<file path="src/rtl/pipe_pkg.sv">
// Shared defaults, beat layout and occupancy states for the IF/ID pipeline register.
package pipe_pkg;

  localparam int ADDR_W_DEF  = 12;
  localparam int INSTR_W_DEF = 32;

  typedef struct packed {
    logic [ADDR_W_DEF-1:0]  pc_plus1;
    logic [INSTR_W_DEF-1:0] instr;
  } if_id_beat_t;

  typedef enum logic [1:0] {
    ST_EMPTY = 2'd0,
    ST_ONE   = 2'd1,
    ST_FULL  = 2'd2
  } state_t;

endpackage

</file>
<file path="src/rtl/pipe_slot.sv">
// One valid+payload register. Clear drops validity but keeps the payload;
// reset zeroes both.
module pipe_slot #(
  parameter int W = 44
) (
  input  logic         clk,
  input  logic         rst,
  input  logic         load,
  input  logic         clear,
  input  logic [W-1:0] d,
  output logic         valid,
  output logic [W-1:0] q
);

  always_ff @(posedge clk) begin
    if (rst) begin
      valid <= 1'b0;
      q     <= '0;
    end else if (clear) begin
      valid <= 1'b0;
    end else if (load) begin
      valid <= 1'b1;
      q     <= d;
    end
  end

endmodule

</file>
<file path="src/rtl/pipe_stage_reg.sv">
// IF/ID valid/ready pipeline register. Define PIPE_STAGE_SKID_EN for the
// two-slot skid variant with a registered in_ready; otherwise a single slot.
module pipe_stage_reg
  import pipe_pkg::*;
#(
  parameter int ADDR_W  = ADDR_W_DEF,
  parameter int INSTR_W = INSTR_W_DEF
) (
  input  logic               clk,
  input  logic               rst,
  input  logic               flush,
  input  logic               in_valid,
  output logic               in_ready,
  input  logic [ADDR_W-1:0]  in_pc_plus1,
  input  logic [INSTR_W-1:0] in_instr,
  output logic               out_valid,
  input  logic               out_ready,
  output logic [ADDR_W-1:0]  out_pc_plus1,
  output logic [INSTR_W-1:0] out_instr
);

  localparam int W = ADDR_W + INSTR_W;

  logic [W-1:0] in_beat;
  logic [W-1:0] m_d;
  logic [W-1:0] m_q;
  logic         m_valid;
  logic         m_load;
  logic         m_clear;
  logic         accept;
  logic         consume;

  assign in_beat      = {in_pc_plus1, in_instr};
  assign consume      = m_valid && out_ready;
  // A beat handshaken during flush is dropped, never loaded.
  assign accept       = in_valid && in_ready && !flush;
  assign out_valid    = m_valid;
  assign out_pc_plus1 = m_q[W-1:INSTR_W];
  assign out_instr    = m_q[INSTR_W-1:0];

  pipe_slot #(.W(W)) u_m_slot (
    .clk   (clk),
    .rst   (rst),
    .load  (m_load),
    .clear (m_clear),
    .d     (m_d),
    .valid (m_valid),
    .q     (m_q)
  );

`ifdef PIPE_STAGE_SKID_EN
  state_t       state;
  logic [W-1:0] s_q;
  logic         s_valid;
  logic         s_load;
  logic         s_clear;

  assign in_ready = !s_valid;

  pipe_slot #(.W(W)) u_s_slot (
    .clk   (clk),
    .rst   (rst),
    .load  (s_load),
    .clear (s_clear),
    .d     (in_beat),
    .valid (s_valid),
    .q     (s_q)
  );

  always_comb begin
    m_load  = 1'b0;
    m_clear = 1'b0;
    s_load  = 1'b0;
    s_clear = 1'b0;
    m_d     = in_beat;
    if (flush) begin
      m_clear = 1'b1;
      s_clear = 1'b1;
    end else begin
      case (state)
        ST_EMPTY: m_load = accept;
        ST_ONE: begin
          if (accept && !consume) s_load = 1'b1;
          else if (accept)        m_load = 1'b1;
          else if (consume)       m_clear = 1'b1;
        end
        ST_FULL: begin
          if (consume) begin
            m_load  = 1'b1;
            m_d     = s_q;
            s_clear = 1'b1;
          end
        end
        default: begin
          m_clear = 1'b1;
          s_clear = 1'b1;
        end
      endcase
    end
  end

  always_ff @(posedge clk) begin
    if (rst || flush) begin
      state <= ST_EMPTY;
    end else begin
      case (state)
        ST_EMPTY: if (accept) state <= ST_ONE;
        ST_ONE: begin
          if (accept && !consume)      state <= ST_FULL;
          else if (!accept && consume) state <= ST_EMPTY;
        end
        ST_FULL:  if (consume) state <= ST_ONE;
        default:  state <= ST_EMPTY;
      endcase
    end
  end
`else
  // Single slot: a consuming slot can reload in the same cycle.
  assign in_ready = !m_valid || out_ready;

  always_comb begin
    m_d     = in_beat;
    m_load  = accept;
    m_clear = flush || (consume && !accept);
  end
`endif

endmodule
</file>
<file path="config.mk">
export PLATFORM = asap7
export DESIGN_NAME = pipe_stage_reg
export DESIGN_NICKNAME = d
export VERILOG_FILES = /design/src/rtl/pipe_pkg.sv /design/src/rtl/pipe_slot.sv /design/src/rtl/pipe_stage_reg.sv
export SDC_FILE = /design/constraint.sdc
export NUM_CORES = 1
export LEC_CHECK = 0
export BUFFER_PORTS_ARGS = -buffer_cell BUFx2_ASAP7_75t_R
export CELL_PAD_IN_SITES_DETAIL_PLACEMENT = 0
export CELL_PAD_IN_SITES_GLOBAL_PLACEMENT = 1
export CORE_MARGIN = 1
export CORE_UTILIZATION = 39
export CORNER = BC
export DETAILED_ROUTE_END_ITERATION = 12
export PLACE_DENSITY_LB_ADDON = 0.1
export SYNTH_ARGS = -nofsm -noshare
export SYNTH_HDL_FRONTEND = slang
export SYNTH_SLANG_ARGS = --single-unit
</file>
<file path="constraint.sdc">
# times in ps, capacitances in fF
create_clock -name clk -period 351 [get_ports clk]
set_clock_uncertainty 20 [all_clocks]
set_input_delay 52.65 -clock clk [delete_from_list [all_inputs] [get_ports clk]]
set_output_delay 52.65 -clock clk [all_outputs]
set_load 1 [all_outputs]
</file>
Word level (Yosys, flattened, before mapping)
Index checks and enable logic that the tools add are counted.
{ "totals": {"wordCells": 14, "ff_bits": 45, "out_inout_bits": 46, "input_bits": 49} }
{ "classes": {"bitwise_logic": 1, "n_reduce_logical": 11} }
{ "op_table": {"columns": ["operator", "n"], "rows": [
  ["$logic_and A1 B1 Y1", 4],
  ["$logic_not A1 Y1", 3],
  ["$logic_or A1 B1 Y1", 2],
  ["$reduce_and A2 Y1", 1],
  ["$reduce_or A2 Y1", 1],
  ["$not A1 Y1", 1]
]} }

Longest topological paths before layout
Gate-level depths: netlist of run 1.
{ "depth": {"word_depth": 9, "depth_mapped": 5, "depth_no_buf": 4} }

Hierarchy
From an unflattened synthesis of run 1, not the netlist that was laid out.
{ "hier_totals": {"hier_cells": 207, "area_unflattened_um2": 26.988} }
{ "modules_own_cells": {"columns": ["mod", "seq_area_each_um2", "cells_each", "area_per_inst_um2", "instances"], "rows": [
  ["pipe_slot", 13.122, 201, 26.477, 1],
  ["pipe_stage_reg", 0.000, 6, 0.510, 1]
]} }

Least setup slack after synthesis of run 1
OpenSTA, ideal clock, no wires.
{ "synth_timing": {"path_type": "input port to flip-flop", "startpoint": "input flush", "endpoint": "register u_m_slot.q[21]", "cell_stages": 5, "arrival_ps": 144.1, "setup_ps": 15.2, "setup_slack_ps": 171.7, "path_cell_list": "BUFx2 > INVx1 > AND3x4 > BUFx4f > OA211x2"} }
{ "synth_via": {"elab_chain_len": 7} }
{ "synth_lines": {"columns": ["element", "line", "source"], "rows": [
  ["start, declared", "pipe_stage_reg.sv:11", "input logic flush,"],
  ["$logic_not A1 Y1", "pipe_stage_reg.sv:36", "assign accept = in_valid && in_ready && !flush;"],
  ["$logic_and A1 B1 Y1", "pipe_stage_reg.sv:36", null],
  ["$logic_not A1 Y1", "pipe_stage_reg.sv:124", "m_clear = flush || (consume && !accept);"],
  ["$logic_and A1 B1 Y1", "pipe_stage_reg.sv:124", null],
  ["$logic_or A1 B1 Y1", "pipe_stage_reg.sv:124", null],
  ["$not A1 Y1 (no source line)", null, null],
  ["$reduce_and A2 Y1 (no source line) (*)", null, null],
  ["end signal, assigned", "pipe_slot.sv:18", "q <= '0;"],
  ["end signal, assigned", "pipe_slot.sv:23", "q <= d;"],
  ["end, declared", "pipe_slot.sv:12", "output logic [W-1:0] q"]
]} }
Every way passes the cells marked *; elsewhere a longest branch is shown, timed or not.
A chain may end at the register's enable or synchronous reset.

Final worst setup path of run 1
{ "layout_timing": {"startpoint": "register u_m_slot.valid", "endpoint": "output in_ready"} }
{ "layout_via": {"elab_chain_len": 2} }
{ "layout_lines": {"columns": ["element", "line", "source"], "rows": [
  ["start, declared", "pipe_slot.sv:11", "output logic valid,"],
  ["start signal, assigned", "pipe_slot.sv:17", "valid <= 1'b0;"],
  ["start signal, assigned", "pipe_slot.sv:20", "valid <= 1'b0;"],
  ["start signal, assigned", "pipe_slot.sv:22", "valid <= 1'b1;"],
  ["$logic_not A1 Y1", "pipe_stage_reg.sv:119", "assign in_ready = !m_valid || out_ready;"],
  ["$logic_or A1 B1 Y1", "pipe_stage_reg.sv:119", null],
  ["end, declared", "pipe_stage_reg.sv:13", "output logic in_ready,"]
]} }
Every way passes these cells.

==> results by group, run 1 <==
Synth
  • Mean area per synthesized cell: 0.131 µm²
  • Count of cell types in the netlist: 12
  • Top-area cell type share of the netlist area: 48.2%
  • Count leader, synth: INVx1
  • Post-Syn Instances: 208
  • Ys async rst share: 0%
  • Post-synth top area cell: DFFHQNx1
  • Yosys Warn Count: 1
  • Synthesized area: 27.2 µm²
  • Sequential fraction of the synthesis area: 48.2%
  • Syn Nets: 257
  • Commonest cells post-synth: INVx1, DFFHQNx1, OA211x2
  • Post-synthesis register bit count: 45
  • Largest cells by area after synthesis: DFFHQNx1, OA211x2, OR4x1
  • Main synth FF type: DFFHQNx1

STA
  • Final setup vio count: 0
  • Worst-Margin Slew: 183 ps
  • Hold WS: 11.3 ps
  • Setup TNS Final: 0 ps
  • Hold Fails Final Rpt: 0
  • Fin. max-slew vios: 0
  • Fin crit share: 62.0%
  • Max Freq: 4600 MHz
  • Final min period: 218 ps
  • Slew margin rel.: 42.7%
  • RSZ-0062 raised after global routing: false
  • Final Worst Setup Slack: 133 ps

Min path
  • Hold Path Class: in -> reg
  • Worst hold path depth: 3
  • Hold_sp: rst
  • Hold Path End: u_m_slot.q[30]$_SDFFE_PP0P_

Routing
  • Detail Route Antenna Nets: 0
  • Vias: 2240
  • Final WL: 649 µm
  • Number of remaining DRC errors: 0
  • DRT iter0 DRCs: 26
  • Via density per instance: 6.36
  • Routed len/inst: 1.84 µm
  • 1st-pass router iterations: 3

Pwr
  • Overall power: 378 µW
  • Pwr dens: 10800 nW/µm²
  • Leakage: 20.8 nW
  • Maximum vdd drop: 2270 µV

Worst setup path
  • CP Capture Type: output pin
  • R2R Path End: u_m_slot.q[0]$_SDFFE_PP0P_
  • Crit-path max FO: 19
  • Crit Path Category: reg -> out
  • CP Launch Type: flip-flop
  • Worst R2R Setup Slack: 150 ps
  • CP required: 278 ps
  • Reg-to-Reg Start: u_m_slot.valid$_SDFFE_PP0P_
  • Arr. time, crit path: 145 ps
  • R2R depth: 4

Global routing
  • Pin count of the biggest net entering global routing: 45
  • Total GRT Usage: 7.22%
  • GR Util M4: 3.20%
  • Global-route wire length before repair: 1010 µm
  • Total congestion overflow: 0
  • Number of global-route vias before repair: 2058
  • Global routing usage on M3: 11.6%
  • GR Util M2: 17.6%
  • Top Usage Layer GRT: M2

Run status
  • Run status: finished clean

Placed design
  • Dpl ws: 107 ps
  • Placer congestion estimate: 0.518
  • Placed Cells: 344
  • Hpwl dp: 433 µm
  • Post-place instance area: 34.4 µm²
  • PortBufs: 94

Die
  • Initial Utilization: 40.4%
  • Die Area: 107 µm²
  • Die X: 10.4 µm
  • DIE HEIGHT: 10.4 µm
  • Core area: 67.4 µm²
  • IO Pins: 95
  • Site row count: 30

Clock tree
  • Post-cts resize count: 0
  • # H-tree levels: 2
  • CTS buffer count: 5
  • Max clock buf depth: 2
  • Worst-path clk slew: 27 ps
  • Clock latency on the worst-skew pair: 38 ps
  • Number of buffers inserted by hold repair at cts: 0
  • Clk Tree Root Cell: BUFx2
  • CTS tree: done
  • Sink Count: 45
  • Post-CTS Setup Bufs: 0

Cells and area
  • Antenna diode count: 0
  • Nets@finish: 340
  • Final Util: 51.9%
  • Finished Layout Cells: 352
  • Fraction of layout cells with a size suffix above 1: 52.4%
  • Fillers: 402
  • Area grow syn2layout: 28.4%
  • Fin area: 35.0 µm²

Flow run
  • Max-cap viol count: 0
-- routing by layer --
metal  up-vias  share of wire, %  wire length [µm]
M6           0                 0                 0
M4          54               8.6                56
M7           -                 0                 0
M3         146                41               266
M5           0               6.6                43
M1         897                 -                 -
M2        1143                43               282
-- area by class of cell --
cell class | instances | area (µm²) | share of cell area, %
sequential | 45 | 13.1 | 37.5
multi-input combinational | 92 | 10.2 | 29.1
timing repair buffer | 97 | 7.12 | 20.3
inverter | 50 | 2.22 | 6.34
tap | 60 | 1.75 | 5.00
clock buffer | 8 | 0.583 | 1.67
-- how the worst max path moves through the flow --
stage,from,cells after the start,to
6_report,u_m_slot.valid$_SDFFE_PP0P_,3,in_ready
5_1_grt,u_m_slot.valid$_SDFFE_PP0P_,3,in_ready
4_1_cts,u_m_slot.valid$_SDFFE_PP0P_,3,in_ready
3_5_place_dp,in_valid,5,u_m_slot.q[8]$_SDFFE_PP0P_
3_3_place_gp,in_valid,5,u_m_slot.q[8]$_SDFFE_PP0P_
2_1_floorplan,flush,5,u_m_slot.q[21]$_SDFFE_PP0P_
-- worst max-delay path: stages, from the launching register on --
cell and delay (ps):
DFFHQNx1 48, NOR2x2 29, INVx3 11, BUFx2 15
-- registers in the layout, summed over array words and instances (netlist names) --
| register | count |
|---|---|
| u_m_slot.q | 44 |
| u_m_slot.valid | 1 |
-- power by group --
part | internal, mW | switching [mW] | total (mW) | leakage, nW
sequential | 0.208 | 0.00374 | 0.212 | 7.29
combinational | 0.0416 | 0.0341 | 0.0758 | 13.2
clock | 0.0302 | 0.0599 | 0.0901 | 0.348
total | 0.280 | 0.0978 | 0.378 | 20.8
-- logic make-up (layout without fill, tap and decap cells) --
logic type	after synthesis	after routing	synth area share, %
AND/OR/NAND/NOR	47	47	18.1
AO/OA/AOI/OAI	45	45	19.3
buffers and inverters	71	155	14.4
flip-flops	45	45	48.2
-- layout by cell type, fill, tap and decap left out --
cell      count
BUFx2       102
INVx1        49
DFFHQNx1     45
OA211x2      44
OR4x1        43
BUFx3         3
NOR2x2        1
INVx3         1
AND3x4        1
OR2x2         1
OR5x1         1
OAI21x1       1
Power figures use the tool's default switching activity.
==> run 2: changes to the inputs <==
Settings changed: CORE_UTILIZATION 39 to 33.
Clock period 351 ps to 193 ps, I/O delays scaled along.
==> run 2 against run 1 <==
Count of clock-buffer cells in the layout unchanged; total power increased by 96%; sequential share of layout area decreased by 1.5 points; utilization decreased by 6.5 points; cell area increased by 4.3%; worst hold slack got worse by 9.1 ps; critical endpoint is now u_m_slot.q[30]$_SDFFE_PP0P_; wire length increased by 5.2%; global-route usage decreased by 0.58 points; largest power group unchanged; sequential cell count unchanged.
==> results by group, run 2 (synthesized netlist as in run 1, its figures left out) <==
Run status
  • Run status: finished clean

Worst setup path
  • CP required: 206 ps (-72 ps)
  • Crit path from: u_m_slot.valid$_SDFFE_PP0P_
  • Crit-path max FO: 45 (+26)
  • CP Capture Type: flip-flop
  • Crit path largest cell delay: 49 ps (about the same)
  • Arr. time, crit path: 195 ps (+50 ps)
  • Crit Path Category: reg -> reg
  • CP Launch Type: flip-flop
  • Worst-path cell chain: NOR2x2 > BUFx6f > OR5x1 > OAI21x1 > BUFx2
  • Reg-to-Reg Start: u_m_slot.valid$_SDFFE_PP0P_
  • CP max-delay cell: DFFHQNx1

Die
  • IO Pins: 95 (unchanged)
  • Die Area: 123 µm² (+15%)
  • DIE HEIGHT: 11.1 µm (+7.0%)
  • Core area: 80.4 µm² (+19%)
  • Die X: 11.1 µm (+7.0%)
  • Initial Utilization: 33.9% (-6.5 points)
  • Site row count: 33 (+10%)

STA
  • Fin crit share: 94.3%
  • Slew margin rel.: 80.8% (+38 points)
  • Max Freq: 5490 MHz
  • Fin. max-slew vios: 0 (unchanged)
  • Setup TNS Final: 0 ps (unchanged)
  • Worst-Margin Slew: 61.6 ps (-122 ps)
  • Hold Fails Final Rpt: 0 (unchanged)
  • Final setup vio count: 0 (unchanged)
  • RSZ-0062 raised after global routing: false
  • Final min period: 182 ps

Cells and area
  • Area occupied by multi-input gates: 10.2 µm² (unchanged)
  • Number of flip-flops in the largest register: 44 (unchanged)
  • Largest reg by FF count: u_m_slot.q
  • Nets@finish: 353 (+3.8%)
  • Commonest cells after routing, fill and taps aside: BUFx2, INVx1, DFFHQNx1, OA211x2, OR4x1
  • FF+latch area: 13.1 µm² (unchanged)
  • Area grow syn2layout: 33.9%
  • Fillers: 461 (+15%)
  • Largest registers: u_m_slot.q (44), u_m_slot.valid (1)
  • Antenna diode count: 0 (unchanged)
  • Most common cell after layout, fill and taps aside: BUFx2
  • Fraction of layout cells with a size suffix above 1: 54.4% (+2.0 points)
  • Final Util: 45.4% (-6.5 points)

Min path
  • Hold Path Class: in -> reg
  • Hold_sp: flush

Routing
  • Via density per instance: 6.23 (-2.2%)
  • Wl on M2: 277 µm (-1.8%)
  • M4 wire len: 69 µm (+23%)
  • Final WL: 683 µm (+5.2%)
  • DRT iter0 DRCs: 60 (+130%)
  • Routed len/inst: 1.84 µm (-0.15%)
  • 1st-pass router iterations: 3 (unchanged)
  • M3 wire length: 291 µm (+9.4%)
  • Detail Route Antenna Nets: 0 (unchanged)
  • Vias: 2310 (+3.1%)
  • Number of remaining DRC errors: 0 (unchanged)

Pwr
  • Maximum vdd drop: 4820 µV (+110%)
  • Pwr dens: 20300 nW/µm² (+88%)
  • Leakage: 21.9 nW (+4.9%)

Global routing
  • GR Util M4: 3.48% (+0.28 points)
  • Global routing usage on M3: 11.9% (+0.37 points)
  • Pin count of the biggest net entering global routing: 46 (+2.2%)
  • Global-route wire length before repair: 1050 µm (+4.0%)
  • GR Util M2: 14.3% (-3.4 points)
  • Number of global-route vias before repair: 2317 (+13%)
  • Top Usage Layer GRT: M2
  • Total GRT Usage: 6.64% (-0.58 points)
  • Total congestion overflow: 0 (unchanged)

Placed design
  • PortBufs: 94 (unchanged)
  • Hpwl dp: 450 µm (+4.0%)
  • Placer congestion estimate: 0.510 (-1.4%)

Clock tree
  • # H-tree levels: 2 (unchanged)
  • Worst-path clk slew: 29 ps (+2 ps)
  • CTS buffer count: 5 (unchanged)
  • Sink Count: 45 (unchanged)
  • Post-CTS Setup Bufs: 0 (unchanged)
  • Max clock buf depth: 2 (unchanged)
  • Clock latency on the worst-skew pair: 39 ps (about the same)
  • CTS tree: done
  • Clk Tree Root Cell: BUFx2

Flow run
  • Max-cap viol count: 0 (unchanged)
-- run 2: changes by cell type in the layout (fill, tap and decap cells not counted), sizes merged --
cell  previous run  this run
BUF            105       118
-- run 2: stage by stage --
step                      cells  hold slack [ps]  area (µm²)  total power, mW  worst slack [ps]
after floorplan             208             17.5        27.2            0.485              24.6
after global placement      354             28.6        35.0            0.540              20.4
after detailed placement    354             28.8        35.0            0.539              18.2
after CTS                   367            0.530        36.2            0.743              10.6
after global routing        371           0.0873        36.5            0.763              3.12
final                       371             2.23        36.5            0.740              10.9
-- run 2: power by group --
| group | internal (mW) | switching (mW) |
|---|---|---|
| combinational | 0.0792 | 0.0644 |
| sequential | 0.379 | 0.00684 |
| clock | 0.0953 | 0.116 |
-- run 2: final timing paths --
check                                     end  cells past startpoint  slack, ps
hold / removal    u_m_slot.valid$_SDFFE_PP0P_                      3          2
setup / recovery  u_m_slot.q[30]$_SDFFE_PP0P_                      5         11
hold reg to reg   u_m_slot.q[24]$_SDFFE_PP0P_                      2         32
setup reg to reg  u_m_slot.q[30]$_SDFFE_PP0P_                      5         11
-- run 2: area by class of cell --
| cell class | instances | area share [%] |
|---|---|---|
| repair buffers | 110 | 22.4 |
| inverters | 50 | 6.08 |
| clock buffers | 8 | 2.28 |
| well taps | 66 | 5.28 |
| flip-flops and latches | 45 | 36.0 |
| multi-input cells | 92 | 27.9 |
-- run 2: per-layer routing --
layer  up-vias  part of all wire, %
M1         923                    -
M2        1181                   41
M3         149                   43
M4          57                   10
M5           0                  6.4
M6           0                    0
M7           -                    0
-- run 2: timing repair --
action / in CTS / in global routing
hold buffers: 5 / 4
resized for setup: 0 / 0
hold endpoints to repair: 2 / 4
-- run 2: worst max-delay path, delay by kind of cell, from the launching register on --
kind	cells	cell delay, ps
compound gates	1	7
buf+inv	2	42
flops	1	49
simple gates	2	55
==> run 3: changes to the inputs <==
Settings changed: ABC_AREA set to 1, CORE_UTILIZATION 33 to 37, SYNTH_HIERARCHICAL set to 1, SYNTH_MINIMUM_KEEP_SIZE set to 0.
==> run 3 against run 2 <==
Sequential share of layout area is 11 points lower; critical path type unchanged; combinational power up 35%; count of clock-buffer cells in the layout is 1 lower; die area increased by 21%; fmax down 4.9%; largest cell class is now multi-input combinational cells; register-to-register slack got worse by 9 ps; highest routed layer unchanged; sequential power is 4% lower; non-clock buffer count increased by 87; clock power decreased by 21%.
==> results by group, run 3 <==
Clock tree
  • Sink Count: 45 (unchanged)
  • Clock latency on the worst-skew pair: 41 ps (about the same)
  • Clk Tree Root Cell: BUFx2
  • # H-tree levels: 2 (unchanged)
  • Max clock buf depth: 2 (unchanged)
  • CTS tree: done
  • CTS buffer count: 5 (unchanged)
  • Worst-path clk slew: 30 ps (about the same)

Die
  • Site row count: 37 (+12%)
  • Die X: 12.2 µm (+9.8%)
  • Initial Utilization: 37.9% (+4.0 points)
  • DIE HEIGHT: 12.2 µm (+9.8%)
  • Core area: 101 µm² (+26%)
  • Die Area: 148 µm² (+21%)
  • IO Pins: 95 (unchanged)

STA
  • RSZ-0062 raised after global routing: false
  • Hold Fails Final Rpt: 0 (unchanged)
  • Final setup vio count: 0 (unchanged)
  • Slew margin rel.: 76.8% (-4.0 points)
  • Max Freq: 5220 MHz (-4.9%)
  • Worst-Margin Slew: 74.3 ps (+12.7 ps)
  • Final min period: 191 ps (+9.40 ps)
  • Fin crit share: 99.2% (+4.9 points)
  • Setup TNS Final: 0 ps (unchanged)
  • Fin. max-slew vios: 0 (unchanged)

Routing
  • Vias: 2826 (+22%)
  • DRT iter0 DRCs: 26 (-57%)
  • Detail Route Antenna Nets: 0 (unchanged)
  • 1st-pass router iterations: 4 (+1)
  • Via density per instance: 5.52 (-11%)
  • Number of remaining DRC errors: 0 (unchanged)
  • Final WL: 766 µm (+12%)
  • Routed len/inst: 1.50 µm (-19%)

Flow run
  • Max-cap viol count: 0 (unchanged)

Synth
  • Commonest cells post-synth: INVx1, DFFHQNx1, OAI21x1
  • Ys async rst share: 0% (unchanged)
  • Top-area cell type share of the netlist area: 34.3% (-14 points)
  • Count of cell types in the netlist: 18 (+6)
  • Synthesized area: 38.3 µm² (+40%)
  • Yosys Warn Count: 33 (+32)
  • Post-synth top area cell: DFFHQNx1
  • Post-Syn Instances: 256 (+23%)
  • Count leader, synth: INVx1
  • Main synth FF type: DFFHQNx1
  • Mean area per synthesized cell: 0.149 µm² (+14%)
  • Syn Nets: 305 (+19%)
  • Largest cells by area after synthesis: DFFHQNx1, NAND3x1, OAI21x1
  • Sequential fraction of the synthesis area: 34.3% (-14 points)
  • Post-synthesis register bit count: 45 (unchanged)

Worst setup path
  • CP Launch Type: flip-flop
  • CP required: 204 ps (-2 ps)
  • Arr. time, crit path: 202 ps (+7 ps)
  • Reg-to-Reg Start: u_m_slot/valid$_SDFFE_PP0P_
  • Crit-path max FO: 23 (-49%)
  • Crit path from: u_m_slot/valid$_SDFFE_PP0P_
  • CP max-delay cell: DFFHQNx1
  • Crit Path Category: reg -> reg
  • CP Capture Type: flip-flop
  • Worst-path cell chain: INVx2 > INVx2 > NOR2x2 > NOR2x2 > BUFx6f > INVx11 > OAI21x1 > AOI21x1
  • Worst R2R Setup Slack: 2 ps (-9 ps)
  • Crit path to: u_m_slot/q[29]$_SDFFE_PP0P_
  • Crit path largest cell delay: 45 ps (-4 ps)
  • R2R depth: 8 (+3)
  • R2R Path End: u_m_slot/q[29]$_SDFFE_PP0P_

Placed design
  • Post-place instance area: 44.4 µm² (+27%)
  • Placer congestion estimate: 0.514 (+0.78%)
  • Hpwl dp: 515 µm (+15%)
  • PortBufs: 94 (unchanged)

Cells and area
  • Fraction of layout cells with a size suffix above 1: 48.9% (-5.6 points)
  • Area occupied by multi-input gates: 18.2 µm² (+79%)
  • Most common cell after layout, fill and taps aside: BUFx2
  • Commonest cells after routing, fill and taps aside: BUFx2, OAI21x1, DFFHQNx1, INVx1, AOI21x1
  • Nets@finish: 487 (+38%)
  • FF+latch area: 13.1 µm² (unchanged)
  • Fin area: 52.0 µm² (+43%)
  • Largest registers: u_m_slot/q (44), u_m_slot/valid (1)
  • Fillers: 583 (+26%)
  • Number of flip-flops in the largest register: 44 (unchanged)
  • Final Util: 51.6% (+6.2 points)
  • Antenna diode count: 0 (unchanged)
  • Largest reg by FF count: u_m_slot/q
  • Area grow syn2layout: 36.0%

Pwr
  • Pwr dens: 14100 nW/µm² (-31%)
  • Leakage: 30.9 nW (+42%)
  • Maximum vdd drop: 3920 µV (-19%)

Global routing
  • Number of global-route vias before repair: 3028 (+31%)
  • Total congestion overflow: 0 (unchanged)
  • Pin count of the biggest net entering global routing: 46 (unchanged)
  • Total GRT Usage: 6.59% (-0.049 points)
  • Global-route wire length before repair: 1290 µm (+23%)

Min path
  • Hold Path Class: in -> reg

Run status
  • Run status: finished clean
run 3: cell types whose count changed after synthesis, sizes merged, moves of 2 or more:
| cell | change |
|---|---|
| OA211 | -44 |
| AOI21 | +44 |
| OAI21 | +44 |
| NAND3 | +44 |
| BUF | +2 |
| OR4 | -43 |
| NAND2 | +2 |
run 3: logic make-up after synthesis:
group / after synthesis / share of synthesized area (%)
flip-flops: 45 / 34.3
AO/OA/AOI/OAI: 90 / 27.6
buffers and inverters: 73 / 18.3
AND/OR/NAND/NOR: 48 / 19.9
run 3: per-stage QoR:
stage	power, mW	cells	worst slack, ps	hold WS [ps]
after floorplan	0.511	256	16.4	15.2
after global placement	0.538	411	7.32	21.7
after detailed placement	0.538	411	5.32	21.7
after CTS	0.734	507	1.36	1.62
after global routing	0.756	512	0.994	1.68
final	0.731	512	1.55	1.22
run 3: critical path: cells and delay by family, from the launching register on:
kind,cells,cell delay (ps)
DFF,1,45
AOI/OAI and AO/OA,2,21
buffers and inverters,4,50
and+or+nand+nor,2,29
run 3: repair_timing:
item,CTS,global route
setup buffers,0,4
resized for setup,0,3
setup endpoints to repair,0,42
hold endpoints to repair,44,0
hold buffers,89,0
run 3: worst min path at each step:
stage                                start  cells after the start                     endpoint
2_1_floorplan               in_pc_plus1[8]                      2  u_m_slot/q[40]$_SDFFE_PP0P_
3_3_place_gp   u_m_slot/valid$_SDFFE_PP0P_                      1  u_m_slot/valid$_SDFFE_PP0P_
3_5_place_dp   u_m_slot/valid$_SDFFE_PP0P_                      1  u_m_slot/valid$_SDFFE_PP0P_
4_1_cts                                rst                      3   u_m_slot/q[7]$_SDFFE_PP0P_
5_1_grt                                rst                      3   u_m_slot/q[8]$_SDFFE_PP0P_
6_report                               rst                      3   u_m_slot/q[0]$_SDFFE_PP0P_
run 3: cell type report:
| cell class | instances | share of cell area [%] |
|---|---|---|
| timing repair inverter | 1 | 0.196 |
| clock buffer | 7 | 1.07 |
| multi-input combinational | 138 | 35.0 |
| tap | 74 | 4.15 |
| sequential | 45 | 25.2 |
| inverter | 50 | 5.35 |
| timing repair buffer | 197 | 29.0 |
run 3: where the power goes:
part	total (mW)	switching (mW)	leakage, nW	internal (mW)
clock network	0.167	0.112	0.348	0.0543
logic	0.195	0.109	23.2	0.0864
registers	0.369	0.00327	7.39	0.366
total	0.731	0.224	30.9	0.507
run 3: metal layers:
layer / vias to the layer above / global-route usage [%] / wire [µm]
M7: - / 0 / 0
M6: 0 / 0 / 0
M5: 0 / 2.90 / 51
M4: 53 / 2.65 / 60
M3: 125 / 13.1 / 359
M2: 1457 / 13.7 / 294
M1: 1191 / - / -
